**config.mk**
```make
export PLATFORM = ihp-sg13g2
export DESIGN_NAME = i2c_slave_controller
export DESIGN_NICKNAME = d
export VERILOG_FILES = /design/src/rtl/i2c_pkg.sv /design/src/rtl/i2c_shift_reg.sv /design/src/rtl/i2c_slave_controller.sv
export SDC_FILE = /design/constraint.sdc
export NUM_CORES = 1
export LEC_CHECK = 0
export ABC_AREA = 1
export ABC_CLOCK_PERIOD_IN_PS = 1400
export BUFFER_PORTS_ARGS = -buffer_cell sg13g2_buf_4
export CAP_MARGIN = 5
export CORE_MARGIN = 22
export CORE_UTILIZATION = 30
export CTS_CLUSTER_SIZE = 4
export DETAILED_ROUTE_END_ITERATION = 6
export GPL_TIMING_DRIVEN = 0
export PLACE_DENSITY_LB_ADDON = 0.2
export SLEW_MARGIN = 15
export SYNTH_ARGS = -nofsm -noshare
export SYNTH_HDL_FRONTEND = slang
export SYNTH_HIERARCHICAL = 1
export SYNTH_SLANG_ARGS = --single-unit
export TNS_END_PERCENT = 20
```
**constraint.sdc**
```tcl
create_clock -name clk -period 1.4 [get_ports clk]
set_input_delay 0.07 -clock clk [delete_from_list [all_inputs] [get_ports clk]]
set_output_delay 0.07 -clock clk [all_outputs]
set_load 0.1 [all_outputs]
```
**src/rtl/i2c_pkg.sv**
```systemverilog
// Shared types and constants for the I2C slave
// protocol sequencer.
package i2c_pkg;

  typedef enum logic [3:0] {
    IDLE,
    ADDR,
    ADDR_ACK,
    NOMATCH,
    RX_BYTE,
    RX_ACK,
    TX_BYTE,
    TX_ACK,
    WAIT_STOP
  } i2c_state_t;

  localparam logic       ACK       = 1'b0;
  localparam logic       NACK      = 1'b1;
  localparam logic [3:0] BYTE_BITS = 4'd8;

endpackage

```
**src/rtl/i2c_shift_reg.sv**
```systemverilog
// 8-bit MSB-first shift register with parallel load,
// serial shift-in and shift-out enables.
module i2c_shift_reg (
  input  logic       clk,
  input  logic       rst_i,
  input  logic       load_i,
  input  logic [7:0] din_i,
  input  logic       shift_in_en_i,
  input  logic       shift_out_en_i,
  input  logic       sin_i,
  output logic [7:0] q_o
);

  logic [7:0] q_q;

  // Load has priority; shift-out pads with zero.
  always_ff @(posedge clk or posedge rst_i) begin
    if (rst_i)
      q_q <= '0;
    else if (load_i)
      q_q <= din_i;
    else if (shift_in_en_i)
      q_q <= {q_q[6:0], sin_i};
    else if (shift_out_en_i)
      q_q <= {q_q[6:0], 1'b0};
  end

  assign q_o = q_q;

endmodule

```
**src/rtl/i2c_slave_controller.sv**
```systemverilog
// Slave-side I2C sequencer: address match, ACK/NACK,
// byte receive into RX FIFO and transmit from TX FIFO.
module i2c_slave_controller
  import i2c_pkg::*;
#(
  parameter logic [6:0] SLAVE_ADDR = 7'h3C,
  parameter logic [7:0] IDLE_BYTE  = 8'hFF
) (
  input  logic       clk,
  input  logic       n_rst,
  input  logic       rising_edge_found,
  input  logic       falling_edge_found,
  input  logic       start_found,
  input  logic       stop_found,
  input  logic       sda_in,
  input  logic       rx_full,
  input  logic       tx_empty,
  input  logic [7:0] tx_data,
  output logic       sda_out_en,
  output logic       sda_out,
  output logic [7:0] rx_data,
  output logic       rx_write,
  output logic       tx_read,
  output logic       rw_mode,
  output logic       busy
);

  i2c_state_t state_q, state_d;
  logic [3:0] cnt_q, cnt_d;
  logic       rw_q, rw_d;
  logic       en_q, en_d;
  logic       sda_q, sda_d;
  logic [7:0] rxd_q, rxd_d;
  logic       wr_q, wr_d;
  logic       rd_q, rd_d;
  logic       pend_q, pend_d;
  logic       ok_q, ok_d;
  logic       ack_q, ack_d;

  logic       rise, fall, ok_now;
  logic       load, sh_in, sh_out;
  logic [7:0] ld_val, sh;

  // Simultaneous edges are a front-end error: drop both.
  assign rise   = rising_edge_found & ~falling_edge_found;
  assign fall   = falling_edge_found & ~rising_edge_found;
  assign ld_val = tx_empty ? IDLE_BYTE : tx_data;
  assign ok_now = pend_q ? ~rx_full : ok_q;

  i2c_shift_reg u_sh (
    .clk           (clk),
    .rst_i         (n_rst),
    .load_i        (load),
    .din_i         (ld_val),
    .shift_in_en_i (sh_in),
    .shift_out_en_i(sh_out),
    .sin_i         (sda_in),
    .q_o           (sh)
  );

  // Next-state, counter and output decode.
  always_comb begin
    state_d = state_q;
    cnt_d   = cnt_q;
    rw_d    = rw_q;
    en_d    = en_q;
    sda_d   = sda_q;
    rxd_d   = rxd_q;
    wr_d    = 1'b0;
    rd_d    = 1'b0;
    pend_d  = 1'b0;
    ok_d    = ok_q;
    ack_d   = ack_q;
    load    = 1'b0;
    sh_in   = 1'b0;
    sh_out  = 1'b0;
    if (start_found) begin
      state_d = ADDR;
      cnt_d   = '0;
      en_d    = 1'b0;
      ack_d   = 1'b0;
    end else if (stop_found) begin
      state_d = IDLE;
      en_d    = 1'b0;
    end else begin
      unique case (state_q)
        ADDR: begin
          if (rise && cnt_q < BYTE_BITS) begin
            sh_in = 1'b1;
            cnt_d = cnt_q + 4'd1;
          end
          if (fall && cnt_q == BYTE_BITS) begin
            if (sh[7:1] == SLAVE_ADDR) begin
              rw_d    = sh[0];
              en_d    = 1'b1;
              sda_d   = ACK;
              state_d = ADDR_ACK;
            end else begin
              state_d = NOMATCH;
            end
          end
        end
        ADDR_ACK: begin
          if (fall) begin
            cnt_d = '0;
            if (!rw_q) begin
              en_d    = 1'b0;
              state_d = RX_BYTE;
            end else begin
              load    = 1'b1;
              rd_d    = ~tx_empty;
              en_d    = 1'b1;
              sda_d   = ld_val[7];
              state_d = TX_BYTE;
            end
          end
        end
        RX_BYTE: begin
          if (rise && cnt_q < BYTE_BITS) begin
            sh_in  = 1'b1;
            cnt_d  = cnt_q + 4'd1;
            pend_d = (cnt_q == BYTE_BITS - 4'd1);
          end
          if (pend_q) begin
            rxd_d = sh;
            wr_d  = ~rx_full;
            ok_d  = ~rx_full;
          end
          if (fall && cnt_q == BYTE_BITS) begin
            state_d = RX_ACK;
            en_d    = ok_now;
            sda_d   = ACK;
          end
        end
        RX_ACK: begin
          if (fall) begin
            en_d    = 1'b0;
            cnt_d   = '0;
            state_d = RX_BYTE;
          end
        end
        TX_BYTE: begin
          if (fall) begin
            cnt_d = cnt_q + 4'd1;
            if (cnt_q == BYTE_BITS - 4'd1) begin
              en_d    = 1'b0;
              ack_d   = 1'b0;
              state_d = TX_ACK;
            end else begin
              sh_out = 1'b1;
              sda_d  = sh[6];
            end
          end
        end
        TX_ACK: begin
          if (rise) begin
            if (sda_in == NACK)
              state_d = WAIT_STOP;
            else
              ack_d = 1'b1;
          end
          if (fall && ack_q) begin
            load    = 1'b1;
            rd_d    = ~tx_empty;
            en_d    = 1'b1;
            sda_d   = ld_val[7];
            cnt_d   = '0;
            ack_d   = 1'b0;
            state_d = TX_BYTE;
          end
        end
        default: ;
      endcase
    end
  end

  // State and registered outputs; reset releases SDA at once.
  always_ff @(posedge clk or posedge n_rst) begin
    if (n_rst) begin
      state_q <= IDLE;
      cnt_q   <= '0;
      rw_q    <= 1'b0;
      en_q    <= 1'b0;
      sda_q   <= 1'b0;
      rxd_q   <= '0;
      wr_q    <= 1'b0;
      rd_q    <= 1'b0;
      pend_q  <= 1'b0;
      ok_q    <= 1'b0;
      ack_q   <= 1'b0;
    end else begin
      state_q <= state_d;
      cnt_q   <= cnt_d;
      rw_q    <= rw_d;
      en_q    <= en_d;
      sda_q   <= sda_d;
      rxd_q   <= rxd_d;
      wr_q    <= wr_d;
      rd_q    <= rd_d;
      pend_q  <= pend_d;
      ok_q    <= ok_d;
      ack_q   <= ack_d;
    end
  end

  assign sda_out_en = en_q;
  assign sda_out    = sda_q;
  assign rx_data    = rxd_q;
  assign rx_write   = wr_q;
  assign tx_read    = rd_q;
  assign rw_mode    = rw_q;
  assign busy       = (state_q != IDLE);

endmodule

```
# After elaboration in Yosys (flattened, before gate mapping)
# Index checks and enable logic that the tools add are counted.
[op_classes] n_addsub=1 n_mul=0 div_mod_pow=0 n_lt_le_gt_ge=1 eq_ne=35 n_shift=0 n_mux=81 bitwise=8 n_reduce_logical=19
[ops] operator="2-to-1 mux 4 bit" count=17
[ops] operator="2-to-1 mux 1 bit" count=52
[ops] operator="!= test 4 bit, second input constant" count=10
[ops] operator="2-to-1 mux 8 bit" count=4
[ops] operator="case mux 4 bit (6 select lines)" count=1
[ops] operator="equality test 4 x 3 -> 1 bit, second input constant" count=5
[ops] operator="!= test 2 bit, second input constant" count=9
[ops] operator="AND reduction 9 bit" count=2
[ops] operator="case mux 4 bit (4 select lines)" count=1
[ops] operator="AND reduction 6 bit" count=2
[ops] operator="AND reduction 11 bit" count=1
[ops] operator="!= test 5 bit, second input constant" count=2
[ops] operator="nonzero test 5 bit" count=2
[ops] operator="!= test 3 bit, second input constant" count=3
[ops] operator="nonzero test 8 bit" count=1
[ops] operator="equality test 7 x 6 -> 1 bit, second input constant" count=1
[ops] operator="!= test 3 x 1 -> 1 bit, second input constant" count=2
[ops] operator="NOT 1 bit" count=6
[ops] operator="case mux 1 bit (2 select lines)" count=3
[ops] operator="case mux 1 bit (6 select lines)" count=1
[ops] operator="nonzero test 3 bit" count=2
[ops] operator="case mux 1 bit (5 select lines)" count=1
[ops] operator="AND reduction 5 bit" count=1
[ops] operator="adder 4 x 1 -> 4 bit, second input constant" count=1
[ops] operator="other kinds (11)" count=15
[totals] register_bits=32 latchBits=0 ramBits=0 romBits=0 in_bits=17 n_memories=0

# Depth between registers and ports, before layout
# Gate-level depths: netlist of the first run.
[depth] word_depth=9 mapped_depth=14 depth_no_buf=12

# Cells and area by module
# The synthesis of the first run kept the hierarchy.
[by_module_without_submodules] mod="i2c_slave_controller" instances=1 cells_per_inst=227 area_per_inst_um2=2895.7 seq_area_each_um2=1175.7
[by_module_without_submodules] mod="i2c_shift_reg" instances=1 cells_per_inst=62 area_per_inst_um2=818.3 seq_area_each_um2=391.9

# Worst setup path before layout of the first run
# No wires, ideal clock.
[synth_path] kind="register to register" startpoint="register rw_q (netlist: rw_mode)" endpoint="register u_sh.q_q[1] (netlist: u_sh/q_o[1])" setup_time_ns=0.120 arrival_ns=1.239 path_slack_ns=0.042 stages_incl_launch_ff=12 cell_sequence="dfrbpq_1 > nor2b_1 > inv_1 > nand2_1 > inv_1 > nor2_1 > buf_8 > inv_1 > nand2_1 > nand2_1 > nand2_1 > nand2_1"
[synth_via] elab_chain_len=6
[synth_lines] element="from (decl)" line_no="i2c_slave_controller.sv:30" rtl="logic rw_q, rw_d;"
[synth_lines] element="from (signal assigned)" line_no="i2c_slave_controller.sv:194" rtl="rw_q <= rw_d;"
[synth_lines] element="2-to-1 mux 1 bit (*)" line_no="i2c_slave_controller.sv:106" rtl="if (!rw_q) begin"
[synth_lines] element="2-to-1 mux 1 bit (*)" line_no="i2c_slave_controller.sv:104" rtl="if (fall) begin"
[synth_lines] element="case mux 1 bit (2 select lines) (*)" line_no="i2c_slave_controller.sv:86" rtl="unique case (state_q)"
[synth_lines] element="2-to-1 mux 1 bit (*)" line_no="i2c_slave_controller.sv:82" rtl="end else if (stop_found) begin"
[synth_lines] element="2-to-1 mux 1 bit (*)" line_no="i2c_slave_controller.sv:77" rtl="if (start_found) begin"
[synth_lines] element="net load" line_no="i2c_slave_controller.sv:41" rtl="logic load, sh_in, sh_out;"
[synth_lines] element="nonzero test 3 bit (no source line) / 2-to-1 mux 8 bit (equally long branches)"
[synth_lines] element="to (signal assigned)" line_no="i2c_shift_reg.sv:21" rtl="q_q <= din_i;"
[synth_lines] element="to (signal assigned)" line_no="i2c_shift_reg.sv:23" rtl="q_q <= {q_q[6:0], sin_i};"
[synth_lines] element="to (signal assigned)" line_no="i2c_shift_reg.sv:25" rtl="q_q <= {q_q[6:0], 1'b0};"
[synth_lines] element="to (decl)" line_no="i2c_shift_reg.sv:14" rtl="logic [7:0] q_q;"
# The timed path passes the listed nets; every way through them passes the cells marked *.
# A chain may end at the register's enable or synchronous reset.

# Worst setup path after layout of the first run
[layout_path] startpoint="register state_q[3]" endpoint="register rxd_q[7] (netlist: rx_data[7])"
[layout_via] elab_chain_len=2
[layout_lines] element="from (decl)" line_no="i2c_slave_controller.sv:28" rtl="i2c_state_t state_q, state_d;"
[layout_lines] element="from (signal assigned)" line_no="i2c_slave_controller.sv:192" rtl="state_q <= state_d;"
[layout_lines] element="equality test 4 x 3 -> 1 bit" line_no="i2c_slave_controller.sv:86"
[layout_lines] element="AND reduction 4 bit (no source line)"
[layout_lines] element="to (signal assigned)" line_no="i2c_slave_controller.sv:197" rtl="rxd_q <= rxd_d;"
[layout_lines] element="to (decl)" line_no="i2c_slave_controller.sv:33" rtl="logic [7:0] rxd_q, rxd_d;"
# Every way passes these cells.

==> flow_metrics.env, run 1 <==
export IMPL_first_iter_violations=102
export IMPL_final_nets=369
export IMPL_synth_comb_area_leader="simple AND/OR/NAND/NOR gates"
export IMPL_hp_class="input port to register"
export IMPL_grtUsagemetal2_pct=11.00
export IMPL_final_cell_area_sq_um=4572
export IMPL_seq_area_frac_synth_pct=42.21
export IMPL_swShare_pct=26.19
export IMPL_fillers=821
export IMPL_drv_slew=0
export IMPL_finalSetupViolCount=0
export IMPL_max_slew_margin_pct=88.74
export IMPL_finalCritPeriodShare_pct=93.33
export IMPL_grt_overflow=0
export IMPL_final_common_cell="nand2_1"
export IMPL_h_tree_depth=3
export IMPL_yosysTopAreaCell="dfrbpq_1"
export IMPL_critPathMaxFanout=8
export IMPL_ioPinCount=31
export IMPL_grt_use_metal3_pct=8.438
export IMPL_final_cell_mix="nand2_1 (83), buf_4 (42), dfrbpq_1 (28)"
export IMPL_vias=1927
export IMPL_core_area_sq_um=12150
export IMPL_pwr_share_clk_pct=18.9
export IMPL_synth_compound_area_share_pct=4.542
export IMPL_internal_power_mw=1.801
export IMPL_power_density_nw_per_um2=534.0
export IMPL_setup_ws_ns=0.09334
export IMPL_taps=0
export IMPL_path_common_cell="buf_1"
export IMPL_max_stage_delay_ns=0.21
export IMPL_status="finished clean"
export IMPL_rsz0062_at_grt="true"
export IMPL_place_inst=327
export IMPL_antenna_found_initial=0
export IMPL_path_cells="inv_4, nand2_2, nor3_2, nand3_1, buf_1, buf_4, buf_1, mux2_1"
export IMPL_worstPathRequired_ns=1.51
export IMPL_cts_tree="built"
export IMPL_grt_max_degree=9
export IMPL_dpl_cell_area_sq_um=4208
export IMPL_synthDominantCellAreaShare_pct=42.21
export IMPL_min_path_cells=4
export IMPL_synth_warnings=4
export IMPL_synth_cell_types=27
export IMPL_p_sw_mw=0.6396
export IMPL_maxCapViolations=0
export IMPL_io_buffer_count=30
export IMPL_synthXorXnorAreaFrac_pct=0
export IMPL_syn_avg_cell_area_sq_um=12.85
export IMPL_final_core_util_pct=37.62
export IMPL_holdWs_ns=0.09384
export IMPL_ir_drop_mv=8.144
export IMPL_busiest_layer="Metal2"
export IMPL_numCtsBuffers=9
export IMPL_wl_per_cell_um=22.53
export IMPL_clock_sinks=32
export IMPL_final_cells=350
export IMPL_drive_gt1_share_pct=27.43
export IMPL_drcViolationCount=0
export IMPL_p_total_mw=2.442
export IMPL_die_h_um=155.3
export IMPL_synth_area_mux_share_pct=1.954
export IMPL_syn_nets=306
export IMPL_fin_crit_ns=1.307
export IMPL_grt_usage_pct=4.790
export IMPL_syn_inst=289
export IMPL_grt_pass1_wl_um=12670
export IMPL_hold_viol_final=0
export IMPL_num_rows=29
export IMPL_critPathLaunchType="register"
export IMPL_drv_fanout=0
export IMPL_gp_congestion=0.4893
export IMPL_power_leakage_nw=490.4
export IMPL_synth_area_sq_um=3714
export IMPL_antenna_left=0
export IMPL_max_freq_ghz=0.7653
export IMPL_grt_pass1_vias=2111
export IMPL_die_x_um=155.3
export IMPL_synth_simple_area_share_pct=44.36
export IMPL_reg2regPathDepth=8
export IMPL_firstDrtPassIters=4
export IMPL_crit_type="register to register"
export IMPL_clk_pin_slew_worst_paths_ns=0.04
export IMPL_tightest_slew_ns=0.2823
export IMPL_clock_path_buffers=2
export IMPL_antenna_cells=0
export IMPL_cts_root_buf="buf_4"
export IMPL_place_ws_ns=-0.3666
export IMPL_crit_path_end_kind="register"
export IMPL_drt_wl_total_um=7887
export IMPL_synthTopCellsByArea="dfrbpq_1 (42%), nand2_1 (18%), nand3_1 (6.4%)"
export IMPL_dpl_hpwl_um=6186
export IMPL_post_drt_via_cell_ratio=5.506
export IMPL_ys_ff_latch=32
export IMPL_p_seq_share_pct=59.0
export IMPL_fin_skew_ns=0.004978
export IMPL_metal4_usage_pct=0
export IMPL_start_util_pct=30.56
export IMPL_clkLatencyLatePin_ns=0.23
export IMPL_die_area_sq_um=24110
export IMPL_setup_tns_ns=0
export IMPL_cp_slowest_cell="dfrbpq_2"
export IMPL_crit_arrival_ns=1.41
export IMPL_pwr_share_comb_pct=22.1
export IMPL_area_growth_pct=23.11
==> critical path: cells and delay by family (launching register included) <==
| kind | cells | cell delay, ns |
|---|---|---|
| simple gates | 3 | 0.38 |
| mux | 1 | 0.16 |
| buf+inv | 4 | 0.44 |
| flops | 1 | 0.21 |
==> final timing paths <==
kind / slack (ns) / to / start
max: 0.09 / rx_data[7] / state_q[3]
min: 0.09 / ack_q / sda_in
max reg2reg: 0.09 / rx_data[7] / state_q[3]
min reg2reg: 0.29 / rx_data[3] / rx_data[3]
max in group asynchronous: 0.58 / rx_write / n_rst
min in group asynchronous: 0.23 / u_sh/q_o[0] / n_rst
==> synthesized netlist by cell type, drive strengths merged <==
cell	number
inv	34
a21oi	6
buf	4
nand3	26
and2	1
nand4	2
mux2	4
dfrbpq	32
a21o	1
o21ai	10
a22oi	1
nor2b	6
nor4	1
nand2b	10
nand3b	1
nor2	33
nor3	10
nand2	107
==> registers in the layout (all words and copies together), names as in the netlist <==
| name | count |
|---|---|
| ack_q | 1 |
| cnt_q | 4 |
| ok_q | 1 |
| pend_q | 1 |
| rw_mode | 1 |
| rx_data | 8 |
| rx_write | 1 |
| sda_out | 1 |
| sda_out_en | 1 |
| state_q | 4 |
| tx_read | 1 |
| u_sh/q_o | 8 |
==> cell families after synthesis <==
logic type             Yosys count
and+or+nand+nor                197
buffers and inverters           38
AOI/OAI and AO/OA               18
DFF                             32
muxes                            4
==> repair_timing <==
item                       CTS  global route
gates resized for setup     13            14
pin swaps                    5             4
setup buffers                7             6
hold buffers                 2             0
hold endpoints to repair     2             0
setup endpoints to repair    8            18
==> routing by layer <==
metal	part of all wire (%)	routed length [um]
Metal4	0.68	54
Metal5	0	0
Metal3	49	3842
Metal2	51	3990
==> final cells by class <==
type | instances | area (sq um) | area share (%)
Buffer | 4 | 59.88 | 1.310
Multi-Input combinational cell | 219 | 1925 | 42.10
Timing Repair Buffer | 52 | 664.1 | 14.52
Inverter | 34 | 217.7 | 4.762
Sequential cell | 32 | 1575 | 34.44
Clock buffer | 9 | 130.6 | 2.857
==> power groups by stage <==
| stage | Clock [mW] | Combinational, mW | Sequential (mW) |
|---|---|---|---|
| floorplan | 0 | 0.338 | 1.48 |
| global placement | 0 | 0.521 | 1.45 |
| detailed placement | 0 | 0.525 | 1.45 |
| CTS | 0.475 | 0.537 | 1.44 |
| global route | 0.516 | 0.603 | 1.45 |
| finish | 0.463 | 0.539 | 1.44 |
(Power assumes the default switching activity.)
==> inputs of run 2 (changes only) <==
--- a/config.mk
+++ b/config.mk
@@ -13,2 +13,3 @@
 export CORE_UTILIZATION = 30
+export CTS_BUF_LIST = sg13g2_buf_16
 export CTS_CLUSTER_SIZE = 4
@@ -16,2 +17,3 @@
 export GPL_TIMING_DRIVEN = 0
+export MAX_ROUTING_LAYER = Metal4
 export PLACE_DENSITY_LB_ADDON = 0.2
--- a/constraint.sdc
+++ b/constraint.sdc
@@ -3,2 +3,2 @@
 set_output_delay 0.07 -clock clk [all_outputs]
-set_load 0.1 [all_outputs]
+set_load 0.02 [all_outputs]
==> flow_metrics.env, run 2 (synthesis results as in run 1) <==
export IMPL_grt_pass1_vias=2095
export IMPL_die_x_um=155.3
export IMPL_die_h_um=155.3
export IMPL_first_iter_violations=77
export IMPL_area_growth_pct=30.09
export IMPL_max_stage_delay_ns=0.20
export IMPL_num_rows=29
export IMPL_wl_per_cell_um=22.62
export IMPL_seqCellArea_sq_um=1575
export IMPL_die_area_sq_um=24110
export IMPL_p_total_mw=3.174
export IMPL_path_common_cell="buf_1"
export IMPL_ir_drop_mv=6.449
export IMPL_max_slew_margin_pct=88.66
export IMPL_final_nets=367
export IMPL_hp_start="rx_full"
export IMPL_antenna_cells=0
export IMPL_power_leakage_nw=482.9
export IMPL_clk_pin_slew_worst_paths_ns=0.02
export IMPL_status="finished clean"
export IMPL_h_tree_depth=3
export IMPL_core_area_sq_um=12150
export IMPL_dpl_cell_area_sq_um=4208
export IMPL_cts_tree="built"
export IMPL_tightest_slew_ns=0.2845
export IMPL_firstDrtPassIters=4
export IMPL_clock_sinks=32
export IMPL_finalCritPeriodShare_pct=92.28
export IMPL_min_path_cells=2
export IMPL_r2r_slack_ns=0.11
export IMPL_clkLatencyLatePin_ns=0.16
export IMPL_crit_arrival_ns=1.34
export IMPL_drv_fanout=0
export IMPL_critPathLaunchType="register"
export IMPL_crit_type="register to register"
export IMPL_numCtsBuffers=9
export IMPL_min_to="rx_write"
export IMPL_grt_overflow=0
export IMPL_grt_max_degree=9
export IMPL_start_util_pct=30.56
export IMPL_reg2regPathDepth=8
export IMPL_final_cells=348
export IMPL_cts_root_buf="buf_16"
export IMPL_grt_usage_pct=6.671
export IMPL_rsz0062_at_grt="true"
export IMPL_ioPinCount=31
export IMPL_place_ws_ns=-0.3666
export IMPL_finalSetupViolCount=0
export IMPL_final_cell_area_sq_um=4832
export IMPL_hp_class="input port to register"
export IMPL_cp_slowest_cell="dfrbpq_2"
export IMPL_final_cell_mix="nand2_1 (81), buf_4 (34), dfrbpq_1 (28)"
export IMPL_crit_start="state_q[3]"
export IMPL_final_core_util_pct=39.75
export IMPL_drcViolationCount=0
export IMPL_timing_rr_end="rx_data[7]"
export IMPL_worstPathRequired_ns=1.45
export IMPL_antenna_found_initial=0
export IMPL_drive_gt1_share_pct=28.45
export IMPL_path_cells="inv_4, nand2_2, nor3_2, nand3_1, buf_1, buf_4, buf_1, mux2_1"
export IMPL_post_drt_via_cell_ratio=5.546
export IMPL_dpl_hpwl_um=6186
export IMPL_power_density_nw_per_um2=656.9
export IMPL_max_freq_ghz=0.7740
export IMPL_setup_ws_ns=0.1081
export IMPL_place_inst=327
export IMPL_fin_crit_ns=1.292
export IMPL_grt_pass1_wl_um=12600
export IMPL_crit_path_end_kind="register"
export IMPL_gp_congestion=0.6026
export IMPL_drt_wl_total_um=7873
export IMPL_taps=0
export IMPL_fillers=806
export IMPL_fin_skew_ns=0.006165
export IMPL_multi_input_area_sq_um=1932
export IMPL_io_buffer_count=30
export IMPL_final_common_cell="nand2_1"
export IMPL_critPathMaxFanout=8
export IMPL_drv_slew=0
export IMPL_vias=1930
export IMPL_clock_path_buffers=2
export IMPL_hold_viol_final=0
export IMPL_setup_tns_ns=0
export IMPL_antenna_left=0
export IMPL_maxCapViolations=0
export IMPL_holdWs_ns=0.05271
export IMPL_worstReg2RegStart="state_q[3]"
-- run 2: cell count changes in the layout (fill, tap and decap cells not counted) --
cell,delta
buf_4,-8
buf_1,-1
nand2_2,+2
dlygate4sd3_1,-2
buf_16,+9
nand2_1,-2
-- run 2: final cells by class --
| type | count | area share, % |
|---|---|---|
| Buffer | 4 | 1.239 |
| Clock buffer | 9 | 8.449 |
| Inverter | 34 | 4.506 |
| Multi-Input combinational cell | 219 | 39.99 |
| Sequential cell | 32 | 32.59 |
| Timing Repair Buffer | 50 | 13.22 |
-- run 2: repair_timing --
item	CTS	global route
gates resized for setup	13	16
setup endpoints to repair	8	18
hold buffers	0	0
pin swaps	5	5
cloned	0	0
setup buffers	7	6
-- run 2: worst max path at each step --
stage / end
after floorplan: u_sh/q_o[1]
after global placement: u_sh/q_o[6]
after detailed placement: u_sh/q_o[6]
after CTS: u_sh/q_o[6]
after global routing: u_sh/q_o[6]
final: rx_data[7]
-- run 2: worst max-delay path: cells and delay by family (launching register included) --
kind,cells,cell delay (ns)
multiplexers,1,0.15
buffers and inverters,4,0.44
flip-flops,1,0.20
AND/OR/NAND/NOR,3,0.38
-- run 2: power breakdown --
part	switching (mW)	internal, mW	total, mW
Sequential	0.0635	1.38	1.45
Clock	0.335	0.931	1.27
Combinational	0.275	0.186	0.461
-- run 2: routing by layer --
metal   vias up  part of all wire (%)  routed length (um)  track usage, %
Metal2      858                    50                3907           11.06
Metal3       19                    49                3873           8.409
Metal4        0                   1.2                  93               0
Metal5        -                     0                   0               -
Metal1     1053                     -                   -               -
==> inputs of run 3 (changes only) <==
CAP_MARGIN = not set   (was 5)
CELL_PAD_IN_SITES_DETAIL_PLACEMENT = 1   (was not set)
CELL_PAD_IN_SITES_GLOBAL_PLACEMENT = 1   (was not set)
==> flow_metrics.env, run 3 (synthesis results as in run 1) <==
export IMPL_grt_usage_pct=6.896
export IMPL_p_seq_share_pct=45.7
export IMPL_clk_pin_slew_worst_paths_ns=0.02
export IMPL_fillers=901
export IMPL_setup_ws_ns=0.1158
export IMPL_die_x_um=155.3
export IMPL_taps=0
export IMPL_first_iter_violations=86
export IMPL_r2r_slack_ns=0.12
export IMPL_final_common_cell="nand2_1"
export IMPL_io_buffer_count=30
export IMPL_hp_class="input port to register"
export IMPL_reg2regPathDepth=8
export IMPL_grt_max_degree=9
export IMPL_post_drt_via_cell_ratio=5.527
export IMPL_drive_gt1_share_pct=25.78
export IMPL_cp_slowest_cell="dfrbpq_2"
export IMPL_worstReg2RegStart="state_q[3]"
export IMPL_vias=1951
export IMPL_critPathBufInv=4
export IMPL_ioPinCount=31
export IMPL_final_cell_area_sq_um=4806
export IMPL_drcViolationCount=0
export IMPL_dpl_cell_area_sq_um=4208
export IMPL_wl_per_cell_um=23.46
export IMPL_status="finished clean"
export IMPL_start_util_pct=30.56
export IMPL_final_cell_mix="nand2_1 (88), buf_4 (33), dfrbpq_1 (28)"
export IMPL_pwr_share_comb_pct=14.7
export IMPL_antenna_found_initial=0
export IMPL_seqCellArea_sq_um=1575
export IMPL_cts_root_buf="buf_16"
export IMPL_crit_path_end_kind="register"
export IMPL_path_cells="inv_4, nand2_2, nor3_2, nand3_1, buf_1, buf_4, buf_1, mux2_1"
export IMPL_power_density_nw_per_um2=661.2
export IMPL_clkLatencyLatePin_ns=0.16
export IMPL_grt_pass1_vias=2128
export IMPL_crit_arrival_ns=1.33
export IMPL_die_area_sq_um=24110
export IMPL_critPathMaxFanout=8
export IMPL_fin_crit_ns=1.284
export IMPL_drv_fanout=0
export IMPL_place_ws_ns=-0.4168
export IMPL_clock_path_buffers=2
export IMPL_finalSetupViolCount=0
export IMPL_crit_family="buffers and inverters"
export IMPL_clock_sinks=32
export IMPL_internal_power_mw=2.500
export IMPL_antenna_cells=0
export IMPL_finalCritPeriodShare_pct=91.73
export IMPL_min_to="tx_read"
export IMPL_hold_viol_final=0
export IMPL_swShare_pct=21.31
export IMPL_fin_skew_ns=0.002899
export IMPL_antenna_left=0
export IMPL_firstDrtPassIters=5
export IMPL_multi_input_area_sq_um=1907
export IMPL_h_tree_depth=3
export IMPL_critPathLaunchType="register"
export IMPL_maxCapViolations=0
export IMPL_timing_rr_end="rx_data[7]"
export IMPL_num_rows=29
export IMPL_dpl_hpwl_um=6467
export IMPL_final_core_util_pct=39.54
export IMPL_crit_type="register to register"
export IMPL_area_growth_pct=29.41
export IMPL_path_common_cell="buf_1"
export IMPL_power_leakage_nw=455.6
export IMPL_grt_overflow=0
export IMPL_gp_congestion=0.5979
export IMPL_ir_drop_mv=7.967
export IMPL_p_sw_mw=0.6774
export IMPL_drt_wl_total_um=8281
export IMPL_max_freq_ghz=0.7787
export IMPL_hold_buffers=0
export IMPL_place_inst=327
export IMPL_min_path_cells=2
export IMPL_grt_pass1_wl_um=13090
export IMPL_tightest_slew_ns=0.2759
export IMPL_max_stage_delay_ns=0.21
export IMPL_pwr_share_clk_pct=39.6
export IMPL_drv_slew=0
export IMPL_numCtsBuffers=9
export IMPL_final_cells=353
export IMPL_cts_tree="built"
export IMPL_die_h_um=155.3
export IMPL_final_nets=372
export IMPL_core_area_sq_um=12150
export IMPL_max_slew_margin_pct=89.00
export IMPL_holdWs_ns=0.05377
export IMPL_hp_start="tx_empty"
export IMPL_worstPathRequired_ns=1.44
[run 3: how the worst max path moves through the flow]
stage / from / endpoint / slack (ns) / cells after the start
6_report: state_q[3] / rx_data[7] / 0.12 / 8
3_3_place_gp: state_q[1] / u_sh/q_o[4] / -0.18 / 12
4_1_cts: state_q[3] / u_sh/q_o[6] / 0.01 / 12
3_5_place_dp: state_q[1] / u_sh/q_o[7] / -0.42 / 13
5_1_grt: state_q[3] / u_sh/q_o[7] / -0.0006 / 14
2_1_floorplan: state_q[3] / u_sh/q_o[1] / 0.14 / 14
[run 3: worst reg2reg max path, stage delays in order, from the launching register on]
cell,delay [ns]
dfrbpq_2,0.21
inv_4,0.03
nand2_2,0.08
nor3_2,0.19
nand3_1,0.11
buf_1,0.16
buf_4,0.11
buf_1,0.14
mux2_1,0.16
[run 3: power groups by stage]
stage	registers (mW)	logic, mW	clock network [mW]
floorplan	1.44	0.311	0
global placement	1.46	0.446	0
detailed placement	1.46	0.455	0
CTS	1.45	0.466	1.28
global route	1.46	0.530	1.32
finish	1.45	0.467	1.26
[run 3: per-layer routing]
metal	share of wire, %	global-route usage (%)	routed length (um)
Metal5	0	-	0
Metal4	0.60	0	50
Metal3	48	8.423	3981
Metal2	51	11.79	4248
[run 3: what timing repair did]
| action | CTS | global route |
|---|---|---|
| gates resized for setup | 14 | 6 |
| pin swaps | 6 | 8 |
| setup buffers | 10 | 9 |
| hold endpoints to repair | 0 | 0 |
| endpoints found under the setup margin | 8 | 17 |
[run 3: final cells by class]
type	instances	area share [%]
timing repair buffer	55	13.44
inverter	34	4.379
clock buffer	9	8.494
sequential	32	32.77
multi-input combinational	219	39.68
buffer	4	1.246
[run 3: metrics by stage]
step                setup TNS [ns]  total power, mW
detailed placement          -3.075            1.911
global placement            -1.269            1.903
floorplan                        0            1.750
CTS                              0            3.202
finish                           0            3.178
global route            -0.0005761            3.312
